## src/rtl/hilo_muldiv.sv

```systemverilog
// hilo_muldiv: multi-cycle MULT/MULTU/DIV/DIVU unit that owns the HI/LO registers.
// One iteration per cycle (shift-add multiply, restoring divide), then a sign-fix
// cycle that writes HI/LO and pulses done. Divide by zero skips the iterations.
module hilo_muldiv #(
    parameter int WIDTH = 32,
    parameter int CNT_W = 5
) (
    input  logic             clk,
    input  logic             reset,
    input  logic             start,
    input  logic [1:0]       op,
    input  logic [WIDTH-1:0] rs_data,
    input  logic [WIDTH-1:0] rt_data,
    input  logic             mthi,
    input  logic             mtlo,
    output logic             busy,
    output logic             done,
    output logic [WIDTH-1:0] hi,
    output logic [WIDTH-1:0] lo
);

    typedef enum logic [1:0] {
        IDLE = 2'd0,
        RUN  = 2'd1,
        FIX  = 2'd2
    } state_t;

    state_t             state_r;
    logic               is_div_r;
    logic               div_zero_r;
    logic               sign_q_r;
    logic               sign_rem_r;
    logic [CNT_W-1:0]   cnt_r;
    logic [WIDTH-1:0]   opd_r;       // multiplicand or divisor magnitude
    logic [WIDTH:0]     acc_hi_r;    // product upper half / partial remainder
    logic [WIDTH-1:0]   acc_lo_r;    // multiplier bits / dividend-quotient bits
    logic [WIDTH-1:0]   hi_r;
    logic [WIDTH-1:0]   lo_r;
    logic               done_r;
    logic               busy_r;

    logic [WIDTH:0]     mul_sum_s;
    logic [WIDTH:0]     div_shift_s;
    logic               div_ge_s;
    logic [WIDTH:0]     next_hi_s;
    logic [WIDTH-1:0]   next_lo_s;
    logic [2*WIDTH-1:0] prod_s;
    logic [WIDTH-1:0]   fix_hi_s;
    logic [WIDTH-1:0]   fix_lo_s;

    logic               sign_a_s;
    logic               sign_b_s;
    logic [WIDTH-1:0]   mag_a_s;
    logic [WIDTH-1:0]   mag_b_s;

    // Two's-complement negation of a WIDTH-bit value.
    function automatic logic [WIDTH-1:0] neg_w(input logic [WIDTH-1:0] x);
        return ~x + {{(WIDTH-1){1'b0}}, 1'b1};
    endfunction

    // Magnitude of an operand, honouring signedness.
    function automatic logic [WIDTH-1:0] mag_w(input logic [WIDTH-1:0] x, input logic neg);
        return neg ? neg_w(x) : x;
    endfunction

    // Operand signs and magnitudes; op[0]==0 selects the signed variants.
    always_comb begin
        sign_a_s = rs_data[WIDTH-1] & ~op[0];
        sign_b_s = rt_data[WIDTH-1] & ~op[0];
        mag_a_s  = mag_w(rs_data, sign_a_s);
        mag_b_s  = mag_w(rt_data, sign_b_s);
    end

    // One multiply or divide iteration, plus the sign-corrected final results.
    always_comb begin
        mul_sum_s   = {1'b0, acc_hi_r[WIDTH-1:0]}
                    + (acc_lo_r[0] ? {1'b0, opd_r} : {(WIDTH+1){1'b0}});
        div_shift_s = {acc_hi_r[WIDTH-1:0], acc_lo_r[WIDTH-1]};
        div_ge_s    = (div_shift_s >= {1'b0, opd_r});
        if (is_div_r) begin
            next_hi_s = div_ge_s ? (div_shift_s - {1'b0, opd_r}) : div_shift_s;
            next_lo_s = {acc_lo_r[WIDTH-2:0], div_ge_s};
        end else begin
            next_hi_s = {1'b0, mul_sum_s[WIDTH:1]};
            next_lo_s = {mul_sum_s[0], acc_lo_r[WIDTH-1:1]};
        end

        prod_s = {acc_hi_r[WIDTH-1:0], acc_lo_r};
        if (sign_q_r && !is_div_r) begin
            prod_s = ~prod_s + {{(2*WIDTH-1){1'b0}}, 1'b1};
        end else begin
            prod_s = prod_s;
        end

        if (div_zero_r) begin
            fix_hi_s = acc_hi_r[WIDTH-1:0];
            fix_lo_s = acc_lo_r;
        end else if (is_div_r) begin
            fix_hi_s = sign_rem_r ? neg_w(acc_hi_r[WIDTH-1:0]) : acc_hi_r[WIDTH-1:0];
            fix_lo_s = sign_q_r ? neg_w(acc_lo_r) : acc_lo_r;
        end else begin
            fix_hi_s = prod_s[2*WIDTH-1:WIDTH];
            fix_lo_s = prod_s[WIDTH-1:0];
        end
    end

    // Control FSM with datapath registers and registered HI/LO/busy/done.
    always_ff @(posedge clk or posedge reset) begin
        if (reset) begin
            state_r    <= IDLE;
            is_div_r   <= 1'b0;
            div_zero_r <= 1'b0;
            sign_q_r   <= 1'b0;
            sign_rem_r <= 1'b0;
            cnt_r      <= {CNT_W{1'b0}};
            opd_r      <= {WIDTH{1'b0}};
            acc_hi_r   <= {(WIDTH+1){1'b0}};
            acc_lo_r   <= {WIDTH{1'b0}};
            hi_r       <= {WIDTH{1'b0}};
            lo_r       <= {WIDTH{1'b0}};
            done_r     <= 1'b0;
            busy_r     <= 1'b0;
        end else begin
            case (state_r)
                IDLE: begin
                    done_r <= 1'b0;
                    if (start) begin
                        busy_r     <= 1'b1;
                        is_div_r   <= op[1];
                        sign_q_r   <= sign_a_s ^ sign_b_s;
                        sign_rem_r <= sign_a_s;
                        cnt_r      <= {CNT_W{1'b0}};
                        if (op[1] && (rt_data == {WIDTH{1'b0}})) begin
                            div_zero_r <= 1'b1;
                            acc_hi_r   <= {1'b0, rs_data};
                            acc_lo_r   <= {WIDTH{1'b1}};
                            state_r    <= FIX;
                        end else begin
                            div_zero_r <= 1'b0;
                            acc_hi_r   <= {(WIDTH+1){1'b0}};
                            opd_r      <= op[1] ? mag_b_s : mag_a_s;
                            acc_lo_r   <= op[1] ? mag_a_s : mag_b_s;
                            state_r    <= RUN;
                        end
                    end else begin
                        if (mthi) begin
                            hi_r <= rs_data;
                        end
                        if (mtlo) begin
                            lo_r <= rs_data;
                        end
                    end
                end
                RUN: begin
                    acc_hi_r <= next_hi_s;
                    acc_lo_r <= next_lo_s;
                    cnt_r    <= cnt_r + {{(CNT_W-1){1'b0}}, 1'b1};
                    if (cnt_r == CNT_W'(WIDTH-1)) begin
                        state_r <= FIX;
                    end
                end
                FIX: begin
                    hi_r    <= fix_hi_s;
                    lo_r    <= fix_lo_s;
                    done_r  <= 1'b1;
                    busy_r  <= 1'b0;
                    state_r <= IDLE;
                end
                default: begin
                    state_r <= IDLE;
                    busy_r  <= 1'b0;
                    done_r  <= 1'b0;
                end
            endcase
        end
    end

    assign busy = busy_r;
    assign done = done_r;
    assign hi   = hi_r;
    assign lo   = lo_r;

endmodule

```

## config.mk

```make
export PLATFORM = ihp-sg13g2
export DESIGN_NAME = hilo_muldiv
export DESIGN_NICKNAME = d
export VERILOG_FILES = /design/src/rtl/hilo_muldiv.sv
export SDC_FILE = /design/constraint.sdc
export NUM_CORES = 1
export LEC_CHECK = 0
export ABC_AREA = 0
export BUFFER_PORTS_ARGS = -buffer_cell sg13g2_buf_2
export CAP_MARGIN = 15
export CORE_MARGIN = 20
export CORE_UTILIZATION = 40
export DETAILED_ROUTE_END_ITERATION = 16
export GPL_TIMING_DRIVEN = 1
export SLEW_MARGIN = 20
export SYNTH_ARGS = -nofsm -noshare
export SYNTH_HDL_FRONTEND = slang
export SYNTH_SLANG_ARGS = --single-unit
```

## constraint.sdc

```tcl
create_clock -name clk -period 3.7 [get_ports clk]
set_clock_uncertainty 0.2 [all_clocks]
set_input_delay 0 -clock clk [delete_from_list [all_inputs] [get_ports clk]]
set_output_delay 0 -clock clk [all_outputs]
set_load 0.02 [all_outputs]
```

==> results.md, run 1 <==
Run status:
- The flow ran to the end, but the final reports show violations.
- The checks that failed: fanout limit.

GRT:
- The via count of the first global-routing pass is 17,892.
- The pin count of the biggest net entering global routing is 17.
- The initial antenna violation count came to 0.
- For this run, the total global-route usage over all layers was measured as 0.118.
- The total global routing overflow is 0.
- The wire length of the first global-routing pass is 134 mm.

Setup path:
- The worst register-to-register path has a setup slack of 0.24 ns.
- The start of the worst register-to-register path is acc_lo_r[0].
- Data arrives at the worst endpoint at 3.55 ns.
- The type of destination of the critical path is a register.
- The depth of the worst register-to-register path is 17.
- The kind of critical path is in -> reg.
- The worst flop-to-flop path endpoint is acc_hi_r[31].
- The maximum fanout count along the critical path is 6.
- The category of the worst setup path launch point is an input pin.
- At the worst endpoint, the required time is 3.76 ns.

Clocking:
- The tree built by TritonCTS fans out to 173 sinks.
- The number of clock buffers inserted by TritonCTS is 49.
- Counting along the longest clock path gives a buffer depth of 3.
- In this run the clock root is driven by a sg13g2_buf_8.
- The maximum level of the CTS H-tree is 5.
- After clock tree synthesis, the clock-pin slew on the worst setup and hold paths is 0.03 ns.
- The clock network latency to the later pin of the worst-skew pair is 0.39 ns.
- The clock tree from TritonCTS is done.

Placement:
- The final HPWL from detailed placement is 71.7 mm.
- At the end of routability-driven placement, the weighted congestion stood at 0.553.
- Input and output buffers added on the ports amount to 136.

Pwr:
- Of the total power, the clock network draws 0.137.
- The internal power is 8.30 mW.
- The worst-case IR drop observed on VDD is 16,800 uV.
- Of the total power, combinational logic draws 0.544.
- In this run the power spent charging and discharging nets is 6.07 mW.
- The switching portion of total power is 0.422.
- The standby leakage power is 2730 nW.
- The power per standard cell area is 420 nW/um2.
- Of the total power, registers draw 0.319.

Synth:
- The proportion of netlist area held by the largest area contributor is 0.278.
- After synthesis, the mean cell area works out to 12.5 um2.
- sg13g2_dfrbpq_1 takes more of the synthesized area than any other cell.
- The number of distinct library cells after synthesis is 35.
- For this run, the number of Yosys warnings is 1.
- In the synthesized netlist, the number of instances is 2,441.
- By area the synthesized netlist is led by sg13g2_dfrbpq_1 28%, sg13g2_o21ai_1 9.7%, sg13g2_xnor2_1 8.2%.
- The post-synthesis instance area is 30,500 um2.
- The number of nets in the synthesized netlist is 2,512.
- The dominant synthesized flop cell is sg13g2_dfrbpq_1.
- Synthesis inferred 173 register bits.
- The share of the Yosys chip area taken by registers is 0.278.

Floorplanning:
- For this design the top-level I/O count stands at 137.
- The number of placement rows is 72.
- The area of the die is 99,900 um2.
- After floorplanning, the core was sized to cover 75,000 um2.
- The initial utilization of the core area, before any placement, comes to 0.407.
- The number of tapcells is 0.
- Measured along the x axis, the die boundary spans 316 um.
- The floorplan die height is 316 um.

Detailed routing:
- After detailed routing, the average wire length per cell comes to 34.1 um.
- Summed over all layers, the routed wires come to 91.0 mm.
- Across all layers, the routed design uses 18,875 vias.
- The post-detailed-route via-to-cell ratio is 7.07.
- Before antenna repair, the detailed router went through 5 iterations.
- The number of violations reported at the end of detailed-routing iteration 0 is 1,735.
- The remaining number of nets flagged by the antenna check after routing is 0.
- The remaining routing DRC violations is 0.

STA:
- Setup repair after global routing left no endpoint under its margin.
- The count of final max-slew check failures is 0.
- The final number of hold-violating endpoints is 0.
- Setup total negative slack on the finished layout was measured at 0 ns.
- The final period utilization is 0.945.
- The max-fanout violation count is 1.
- Setup violations remaining at the end of the flow were counted as 0.
- At the pin with the least slew margin, the transition time is 0.584 ns.
- The maximum clock frequency is 0.286 GHz.
- The worst slew slack as a fraction of its limit is 0.767.
- The minimum period implied by the final worst setup slack is 3.50 ns.

Hold path:
- The sink of the worst hold path is hi[28].
- Along the worst hold path, the cell count comes to 4.
- The min-delay analysis places its worst path in the category in -> reg.
- The source of the worst hold timing path is rs_data[28].

Finish:
- In the layout the commonest cells are 326 x sg13g2_o21ai_1, 271 x sg13g2_nand2_1, 235 x sg13g2_buf_1.
- 0 antenna diodes ended up in the layout.
- The number of nets in the layout is 2,728.
- The library cell used most frequently in the layout, excluding fill and tap cells, is sg13g2_o21ai_1.
- In the final layout, the share of cells above drive strength 1 is 0.0795.
- The area growth from synthesis to layout is 12.3%.
- The share of the core filled with cells is 0.457.

Flow run:
- The number of maximum-capacitance constraint violations is 0.
synth_stat cells (11+ instances only):
cell type / number
sg13g2_buf_1: 256
sg13g2_inv_1: 73
sg13g2_and3_1: 21
sg13g2_a22oi_1: 72
sg13g2_and2_1: 36
sg13g2_dfrbpq_1: 173
sg13g2_xnor2_1: 172
sg13g2_nand3_1: 69
sg13g2_nor2b_1: 58
sg13g2_a221oi_1: 47
sg13g2_a21oi_1: 179
sg13g2_nand2_1: 271
sg13g2_xor2_1: 67
sg13g2_or2_1: 27
sg13g2_mux2_1: 73
sg13g2_buf_4: 15
sg13g2_o21ai_1: 326
sg13g2_nor4_1: 21
sg13g2_or4_1: 11
sg13g2_nor3_1: 64
sg13g2_nand2b_1: 44
sg13g2_a21o_1: 32
sg13g2_nand4_1: 16
sg13g2_buf_2: 49
sg13g2_nor2_1: 222
registers in the layout (all words and copies together) (netlist names):
register	flops
div_zero_r	1
acc_lo_r	32
cnt_r	5
opd_r	32
lo	32
sign_rem_r	1
busy	1
done	1
is_div_r	1
sign_q_r	1
state_r	2
hi	32
acc_hi_r	32
area by class of cell:
class | count | area [um2]
clock buffers | 49 | 1500
inverters | 73 | 397
clock inverters | 13 | 70.8
repair buffers | 491 | 4840
fillers | 4615 | 40700
flip-flops and latches | 173 | 8480
multi-input cells | 1869 | 19000
cells by family after synthesis:
group	count (synthesis)	synth area share
AO/OA/AOI/OAI	658	0.213
buffers and inverters	399	0.100
XOR/XNOR	239	0.114
multiplexers	73	0.0434
flip-flops	173	0.278
AND/OR/NAND/NOR	899	0.252
metal layers:
| layer | vias to the layer above | GRT usage | routed length, um |
|---|---|---|---|
| Metal1 | 8820 | - | - |
| Metal2 | 8850 | 0.281 | 41700 |
| Metal3 | 1181 | 0.186 | 40000 |
| Metal4 | 24 | 0.0140 | 8990 |
| Metal5 | - | 0.000207 | 273 |
power by group through the flow:
| stage | Clock (mW) | Combinational (mW) | Sequential [mW] |
|---|---|---|---|
| after floorplan | 0 | 5.86 | 4.24 |
| after global placement | 0 | 7.41 | 4.57 |
| after detailed placement | 0 | 7.47 | 4.59 |
| after CTS | 1.97 | 7.65 | 4.57 |
| after global routing | 2.05 | 8.51 | 4.68 |
| final | 1.96 | 7.82 | 4.59 |
per-stage QoR:
step / instances / cell area, um2 / hold slack [ns] / total power [mW] / setup WS, ns
detailed placement: 2496 / 30900 / 0.0615 / 12.1 / 0.443
global route: 2668 / 34200 / 0.0618 / 15.2 / 0.0273
global placement: 2496 / 30900 / 0.0577 / 12.0 / 0.503
floorplan: 2441 / 30500 / -0.0345 / 10.1 / 0.352
CTS: 2666 / 34200 / 0.00694 / 14.2 / 0.116
finish: 2668 / 34200 / 0.0834 / 14.4 / 0.203
worst max-delay path: stages:
cell,delay [ns]
sg13g2_buf_2,0.07
sg13g2_or4_1,0.26
sg13g2_nor4_2,0.23
sg13g2_and4_1,0.28
sg13g2_nand4_1,0.12
sg13g2_buf_4,0.12
sg13g2_or4_1,0.28
sg13g2_nor4_2,0.18
sg13g2_nand2b_2,0.08
sg13g2_dlygate4sd3_1,0.44
sg13g2_nor2_2,0.11
sg13g2_dlygate4sd3_1,0.44
sg13g2_nand2_2,0.13
sg13g2_nor2_1,0.23
sg13g2_a22oi_1,0.12
sg13g2_dlygate4sd3_1,0.42
sg13g2_o21ai_1,0.04
worst max-delay path by stage:
| stage | start | end | slack (ns) | depth (start not counted) |
|---|---|---|---|---|
| floorplan | reset | acc_hi_r[0] | 0.35 | 1 |
| CTS | rt_data[9] | opd_r[5] | 0.12 | 16 |
| global route | acc_lo_r[0] | acc_hi_r[31] | 0.03 | 17 |
| finish | rt_data[0] | acc_hi_r[21] | 0.20 | 17 |
| global placement | rt_data[0] | acc_hi_r[4] | 0.50 | 14 |
| detailed placement | rt_data[0] | opd_r[5] | 0.44 | 14 |
what timing repair did:
action	CTS	global route
endpoints found under the setup margin	0	18
setup buffers	0	2
hold buffers	108	0
endpoints found under the hold margin	176	0
gates resized for setup	0	1
(Power assumes the default switching activity.)
==> run 2: changes to the inputs <==
Settings changed: CELL_PAD_IN_SITES_DETAIL_PLACEMENT from default to 1, CELL_PAD_IN_SITES_GLOBAL_PLACEMENT from default to 2, CORE_UTILIZATION 40 to 39, PLACE_DENSITY_LB_ADDON from default to 0.1.
==> results.md, run 2 (synthesis results as in run 1) <==
Setup path:
- The signal arrival time at the worst endpoint is 3.42 ns.
- The depth of the worst register-to-register path is 14.
- STA puts the critical path data required time at 3.68 ns.
- The slowest cell on the critical path is sg13g2_dlygate4sd3_1.
- The kind of cell adding the most delay to the critical path is simple AND/OR/NAND/NOR gates.
- The type of destination of the critical path is a register.
- The kind of critical path is in -> reg.
- In this run the critical register-to-register path is launched from acc_lo_r[0].
- The critical path runs through a total of 18 cells.
- The signal on the critical path passes through dlygate4sd3_1 > buf_2 > or4_1 > nor4_2 > and4_1 > nand4_1 > buf_4 > or4_1 > nor4_2 > nand2b_2 > nor2_2 > nand2_2 > nand2_1 > buf_1 > buf_1 > a21oi_1 > o21ai_1 > dlygate4sd3_1.
- The worst flop-to-flop path endpoint is hi[29].
- The startpoint of the most critical setup path is rt_data[0].
- Of all nets on the critical path, the largest fanout is 7.
- The end point of the critical path is opd_r[30].
- The number of buffer and inverter stages on the critical path is 6.
- STA classifies the critical path startpoint as an input pin.
- On the worst path, the slowest cell contributes a delay of 0.39 ns.
- The register-to-register setup slack is 0.49 ns.

GRT:
- The global-route usage over all layers is 0.124.
- The pin count of the biggest net entering global routing is 17.
- For this run the aggregate overflow at the end of global routing stands at 0.
- The via count of the first global-routing pass is 18,544.
- The first global-routing pass estimated 143 mm of wire.
- The initial antenna violation count is 0.

STA:
- Setup repair after global routing left no endpoint under its margin.
- Setup violations remaining at the end of the flow were counted as 0.
- The count of final max-slew check failures is 0.
- The final number of hold-violating endpoints came to 0.
- Timing would allow up to 0.290 GHz.
- Across all setup checks in the final design, the least slack found is 0.256 ns.
- At the pin with the least slew margin, the transition time is 0.713 ns.
- The worst slew slack as a fraction of its limit is 0.715.
- The max-fanout violation count is 1.
- The minimum period implied by the final worst setup slack is 3.44 ns.
- Setup total negative slack on the finished layout was measured at 0 ns.
- Hold timing on the final database bottoms out at a slack of 0.0814 ns.
- Of the available clock period, the critical path in the final layout requires 0.931.

Placement:
- The worst slack after detailed placement is 0.459 ns.
- The count of buffers from port buffering is 136.
- The final HPWL from detailed placement is 80.0 mm.
- In this run the cell area measured after placement is 30,900 um2.
- The congestion estimate from routability-driven global placement came to 0.548.
- The post-placement cell count is 2,502.

Hold path:
- The kind of path behind the tightest hold check is in -> async.

Run status:
- The final reports fail on fanout limit.
- The flow ran to the end, but the final reports show violations.

Pwr:
- The power per standard cell area is 442 nW/um2.
- The proportion of power drawn by combinational gates is 0.521.
- Of the total power, the share spent switching nets is 0.418.
- The internal power is 8.89 mW.
- Summed over all cells, the static leakage comes to 2600 nW.
- The worst IR drop on VDD is 10,500 uV.
- The total power of the final layout is 15.3 mW.
- The share of total power dissipated in the clock network is 0.178.
- The net switching power of the design is 6.40 mW.
- The proportion of power drawn by flip-flops and latches is 0.301.

Finish:
- The share of the core filled with cells is 0.449.
- The area growth from synthesis to layout is 13.6%.
- Fill cells in the final layout number 5,615.
- Leaving out fill and tap cells, the most frequent cells in the layout are 326 x sg13g2_o21ai_1, 271 x sg13g2_nand2_1, 246 x sg13g2_buf_1.
- Of the cells placed in the final design, the portion with a size suffix greater than 1 is 0.0773.
- The number of standard cells in the final layout excluding fillers is 2,652.
- The leading cell type in the layout, fill and taps excluded is sg13g2_o21ai_1.
- The number of nets in the layout is 2,712.
- The finished cells cover 34,600 um2.
- The antenna diode instance count is 0.

Detailed routing:
- The number of violations reported at the end of detailed-routing iteration 0 is 1,213.
- The final layout contains routed wiring with a total length of 98.4 mm.
- The average wire per cell in the routed design is 37.1 um.
- The number of iterations in the first detailed-routing pass is 5.
- After detailed routing, the number of remaining DRC violations is 0.
- The remaining number of nets flagged by the antenna check after routing is 0.
- Dividing the detail-routed via count by the number of cells gives 6.79.
- The number of vias after detailed routing is 18,001.

Floorplanning:
- The area of the die is 102,000 um2.
- From left edge to right edge, the die measures 320 um.
- For this configuration, the core starts out at a cell density of 0.396.
- The placeable core region is 77,100 um2.
- The number of tapcells is 0.
- After floorplanning, the core was divided into 73 placement rows.
- The die is 320 um tall.
- For this design the top-level I/O count stands at 137.

Clocking:
- The clock tree from TritonCTS is done.
- The H-tree generated during clock tree synthesis spans 5 levels.
- Clock latency on the worst-skew pair, taken at its later pin, is 0.30 ns.
- The clock drives 173 sinks.
- In this run the deepest clock path goes through 3 buffers.
- CTS placed an instance of sg13g2_buf_16 at the clock tree root.
- After clock tree synthesis, the clock-pin slew on the worst setup and hold paths is 0.02 ns.
- The number of clock buffers inserted by TritonCTS is 49.

Flow run:
- The number of maximum-capacitance constraint violations is 0.
## run 2: changes by cell type in the layout (fill, tap and decap cells not counted), sizes merged
cell,before,now
dlygate4sd3,108,87
buf,432,437
## run 2: power groups by stage
stage               clock (mW)  sequential (mW)  combinational (mW)
floorplan                    0             4.24                5.86
global placement             0             4.59                7.65
detailed placement           0             4.61                7.74
CTS                       2.73             4.60                7.89
global route              2.82             4.70                8.74
finish                    2.72             4.60                7.97
## run 2: layer usage
| metal | global-route usage | vias to the layer above | wire (um) |
|---|---|---|---|
| Metal5 | 0 | - | 110 |
| Metal4 | 0.00313 | 10 | 3720 |
| Metal3 | 0.208 | 479 | 46000 |
| Metal2 | 0.293 | 8729 | 48500 |
| Metal1 | - | 8783 | - |
## run 2: worst min-delay path: cells and delay by family
| family | cells | cell delay (ns) |
|---|---|---|
| buffers and inverters | 3 | 0.43 |
## run 2: layout make-up
| class | instances | area (um2) | share of cell area |
|---|---|---|---|
| clock buffer | 49 | 2220 | 0.0642 |
| inverter | 73 | 397 | 0.0115 |
| multi-input combinational | 1869 | 19000 | 0.547 |
| clock inverter | 13 | 70.8 | 0.00204 |
| timing repair buffer | 475 | 4510 | 0.130 |
| sequential | 173 | 8480 | 0.245 |
## run 2: what timing repair did
action | CTS | global route
endpoints found under the hold margin | 149 | 0
setup buffers | 0 | 1
setup endpoints to repair | 0 | 1
resized for setup | 0 | 0
hold buffers | 87 | 0
## run 2: how the worst min path moves through the flow
| stage | startpoint | to | slack, ns | depth (start not counted) |
|---|---|---|---|---|
| finish | reset | acc_lo_r[26] | 0.08 | 3 |
| global route | reset | acc_lo_r[23] | 0.09 | 3 |
| CTS | reset | lo[26] | 0.05 | 3 |
| detailed placement | lo[30] | lo[30] | 0.06 | 1 |
| global placement | hi[20] | hi[20] | 0.06 | 1 |
| floorplan | rs_data[19] | acc_hi_r[19] | -0.03 | 2 |
==> run 3: changes to the inputs <==
Settings changed: CTS_BUF_LIST from default to sg13g2_buf_8.
==> results.md, run 3 (synthesis results as in run 1) <==
Detailed routing:
- For this run, design rule violations remaining after detail routing come to 0.
- After detailed routing, the average wire length per cell comes to 37.0 um.
- Summed over all layers, the routed wires come to 98.4 mm.
- Routed signal wires occupy layers up through Metal5.
- The routed design uses 3.72 mm of Metal4 wire.
- The detailed router placed 17,979 vias in this run.
- The number of iterations in the first detailed-routing pass is 5.
- The number of violations reported at the end of detailed-routing iteration 0 is 1,087.
- After detailed routing, the number of vias per cell comes to 6.77.
- For this block, wires on Metal2 add up to 48.4 mm.
- Once detail routing completed, the nets flagged for antenna violations numbered 0.
- The routed length on Metal3 is 46.2 mm.

Clocking:
- The clock transition time at the flip-flop clock pins of the worst setup and hold paths is 0.03 ns.
- CTS placed an instance of sg13g2_buf_8 at the clock tree root.
- The clock network latency to the later pin of the worst-skew pair is 0.34 ns.
- Once the clock tree was built, the resizer swapped 0 gates to a different size.
- In this run the number of H-tree levels came out at 5.
- The maximum buffer depth of the clock tree is 3.
- The count of buffers added by post-CTS timing repair for setup is 0.
- The number of clock buffers inserted by TritonCTS is 49.
- The total number of clock tree sinks is 173.
- The clock tree from TritonCTS is done.

Setup path:
- Among cell families on the critical path, the largest total delay comes from simple AND/OR/NAND/NOR gates.
- The worst setup path is of the in -> reg kind.
- The slowest stage of the critical path belongs to the cell sg13g2_dlygate4sd3_1.
- The maximum fanout count along the critical path is 7.
- For flop-to-flop paths, the worst setup slack is 0.47 ns.
- The critical path crosses 17 cells after its start point.
- The worst register-to-register path begins at acc_lo_r[0].
- STA classifies the critical path endpoint as a register.
- The depth of the worst register-to-register path is 14.
- The number of buffer and inverter stages on the critical path is 5.
- At the worst endpoint, the required time is 3.72 ns.
- The startpoint of the most critical setup path is rt_data[0].
- The end point of the critical path is opd_r[30].
- The signal on the critical path passes through dlygate4sd3_1 > buf_2 > or4_1 > nor4_2 > and4_1 > nand4_1 > or4_1 > nor4_2 > nand2b_2 > nor2_2 > nand2_2 > nand2_1 > buf_1 > buf_1 > a21oi_1 > o21ai_1 > dlygate4sd3_1.
- The delay of the slowest cell on the worst path is 0.39 ns.
- The worst register-to-register path ends at hi[29].
- The signal arrival time at the worst endpoint is 3.48 ns.
- The category of the worst setup path launch point is an input pin.

STA:
- The max-fanout violation count came to 1.
- The count of final max-slew check failures is 0.
- The transition time of the tightest slew-check pin is 0.683 ns.
- Static timing analysis puts the maximum clock frequency at 0.289 GHz.
- The setup-violating endpoint count in the final report is 0.
- The routed design could run at a clock period as short as 3.46 ns.
- The worst slew slack as a fraction of its limit is 0.727.
- The final period utilization is 0.936.
- Setup slack closes at 0.236 ns.
- The final number of hold-violating endpoints is 0.
- Setup repair after global routing left no endpoint under its margin.
- Adding up every negative setup slack in the final design gives 0 ns.

Finish:
- The leading cell type in the layout, fill and taps excluded is sg13g2_o21ai_1.
- The ratio of cells with drive above 1 in the final layout is 0.0768.
- The sequential cell area is 8480 um2.
- The summed area of non-filler cells in the final layout is 33,600 um2.
- From synthesis to final layout, the design area changed by 10.2%.
- The number of antenna diodes in the final layout is 0.
- The library cells used most frequently in the layout, excluding fill and tap cells, are 326 x sg13g2_o21ai_1, 271 x sg13g2_nand2_1, 246 x sg13g2_buf_1.
- The number of nets in the layout is 2,715.
- The number of standard cells in the final layout excluding fillers is 2,655.
- In the final layout, the multi-input gates occupy 19,000 um2.
- The filler cell count is 5,700.

Hold path:
- The min-delay analysis places its worst path in the category in -> async.

GRT:
- The global-route usage over all layers is 0.124.
- The wire length of the first global-routing pass is 143 mm.
- Entering global routing, the biggest net connects 17 pins.
- The via count of the first global-routing pass is 18,569.
- The initial antenna violation count is 0.
- The total global routing overflow is 0.

Floorplanning:
- The floorplan has 73 rows.
- The count of boundary I/O pins is 137.
- The floorplan step defined a die boundary enclosing 102,000 um2.
- For this floorplan the total number of well-tap instances is 0.
- The effective utilization at floorplan is 0.396.
- The die outline width is 320 um.
- The placeable core region is 77,100 um2.
- From bottom edge to top edge, the die measures 320 um.

Pwr:
- In this run the power density over the cells is 422 nW/um2.
- The clock power share is 0.114.
- Of the total power, combinational logic draws 0.562.
- In this run the static leakage power is 2640 nW.
- After layout, the design draws a total of 14.2 mW.
- The internal power is 7.95 mW.
- The worst IR drop on VDD is 10,300 uV.
- In this run the power spent charging and discharging nets is 6.24 mW.
- Of the total power, the share spent switching nets is 0.440.
- Of the total power, registers draw 0.323.

Placement:
- Once placement completed, the tool counted placed cells totaling 2,502.
- The post-detailed-placement cell area is 30,900 um2.
- The worst slack after detailed placement is 0.459 ns.
- Detailed placement finished with a half-perimeter wire length of 80.0 mm.
- The count of buffers from port buffering is 136.
- At the end of routability-driven placement, the weighted congestion stood at 0.548.

Flow run:
- The number of maximum-capacitance constraint violations is 0.

Run status:
- The final reports fail on fanout limit.
- The run finished, with violations left.
-- run 3: metrics by stage --
step,util,hold slack [ns]
3_5_place_dp,0.401,0.0588
5_1_grt,0.436,0.0222
4_1_cts,0.436,0.0293
6_report,0.436,0.0418
3_3_place_gp,0.401,0.0582
2_1_floorplan,-,-0.0345
-- run 3: worst min path at each step --
stage | end | slack (ns) | depth (start not counted)
floorplan | acc_hi_r[19] | -0.03 | 2
detailed placement | lo[30] | 0.06 | 1
CTS | lo[26] | 0.03 | 3
global route | lo[26] | 0.02 | 3
finish | hi[25] | 0.04 | 3
global placement | hi[20] | 0.06 | 1
-- run 3: layout make-up --
type                    instances  share of cell area
clock buffers                  49              0.0344
clock inverters                13             0.00211
inverters                      73              0.0118
multi-input cells            1869               0.564
flip-flops and latches        173               0.252
repair buffers                478               0.136
-- run 3: timing repair --
item                       4_1_cts  5_1_grt
hold buffers                    91        0
hold endpoints to repair       157        0
setup endpoints to repair        0        0
-- run 3: per-layer routing --
metal / track usage / up-vias
Metal4: 0.00501 / 7
Metal1: - / 8797
Metal2: 0.292 / 8722
Metal3: 0.208 / 453
Metal5: 0 / -
-- run 3: power groups by stage --
stage	Clock [mW]	Combinational, mW	Sequential (mW)
after floorplan	0	5.86	4.24
after global placement	0	7.65	4.59
after detailed placement	0	7.74	4.61
after CTS	1.62	7.90	4.59
after global routing	1.71	8.74	4.70
final	1.62	7.98	4.59
-- run 3: worst reg2reg max path, stage by stage, from the launching register on --
cell and delay (ns):
sg13g2_dfrbpq_1 0.27, sg13g2_or4_1 0.29, sg13g2_or4_1 0.27, sg13g2_nor4_2 0.25, sg13g2_nand4_1 0.30, sg13g2_nor4_2 0.29, sg13g2_buf_1 0.21, sg13g2_and2_1 0.14
sg13g2_a21oi_1 0.07, sg13g2_o21ai_1 0.18, sg13g2_nand3_1 0.26, sg13g2_nor2_1 0.17, sg13g2_nor4_1 0.07, sg13g2_a21oi_1 0.07, sg13g2_nand3_1 0.07
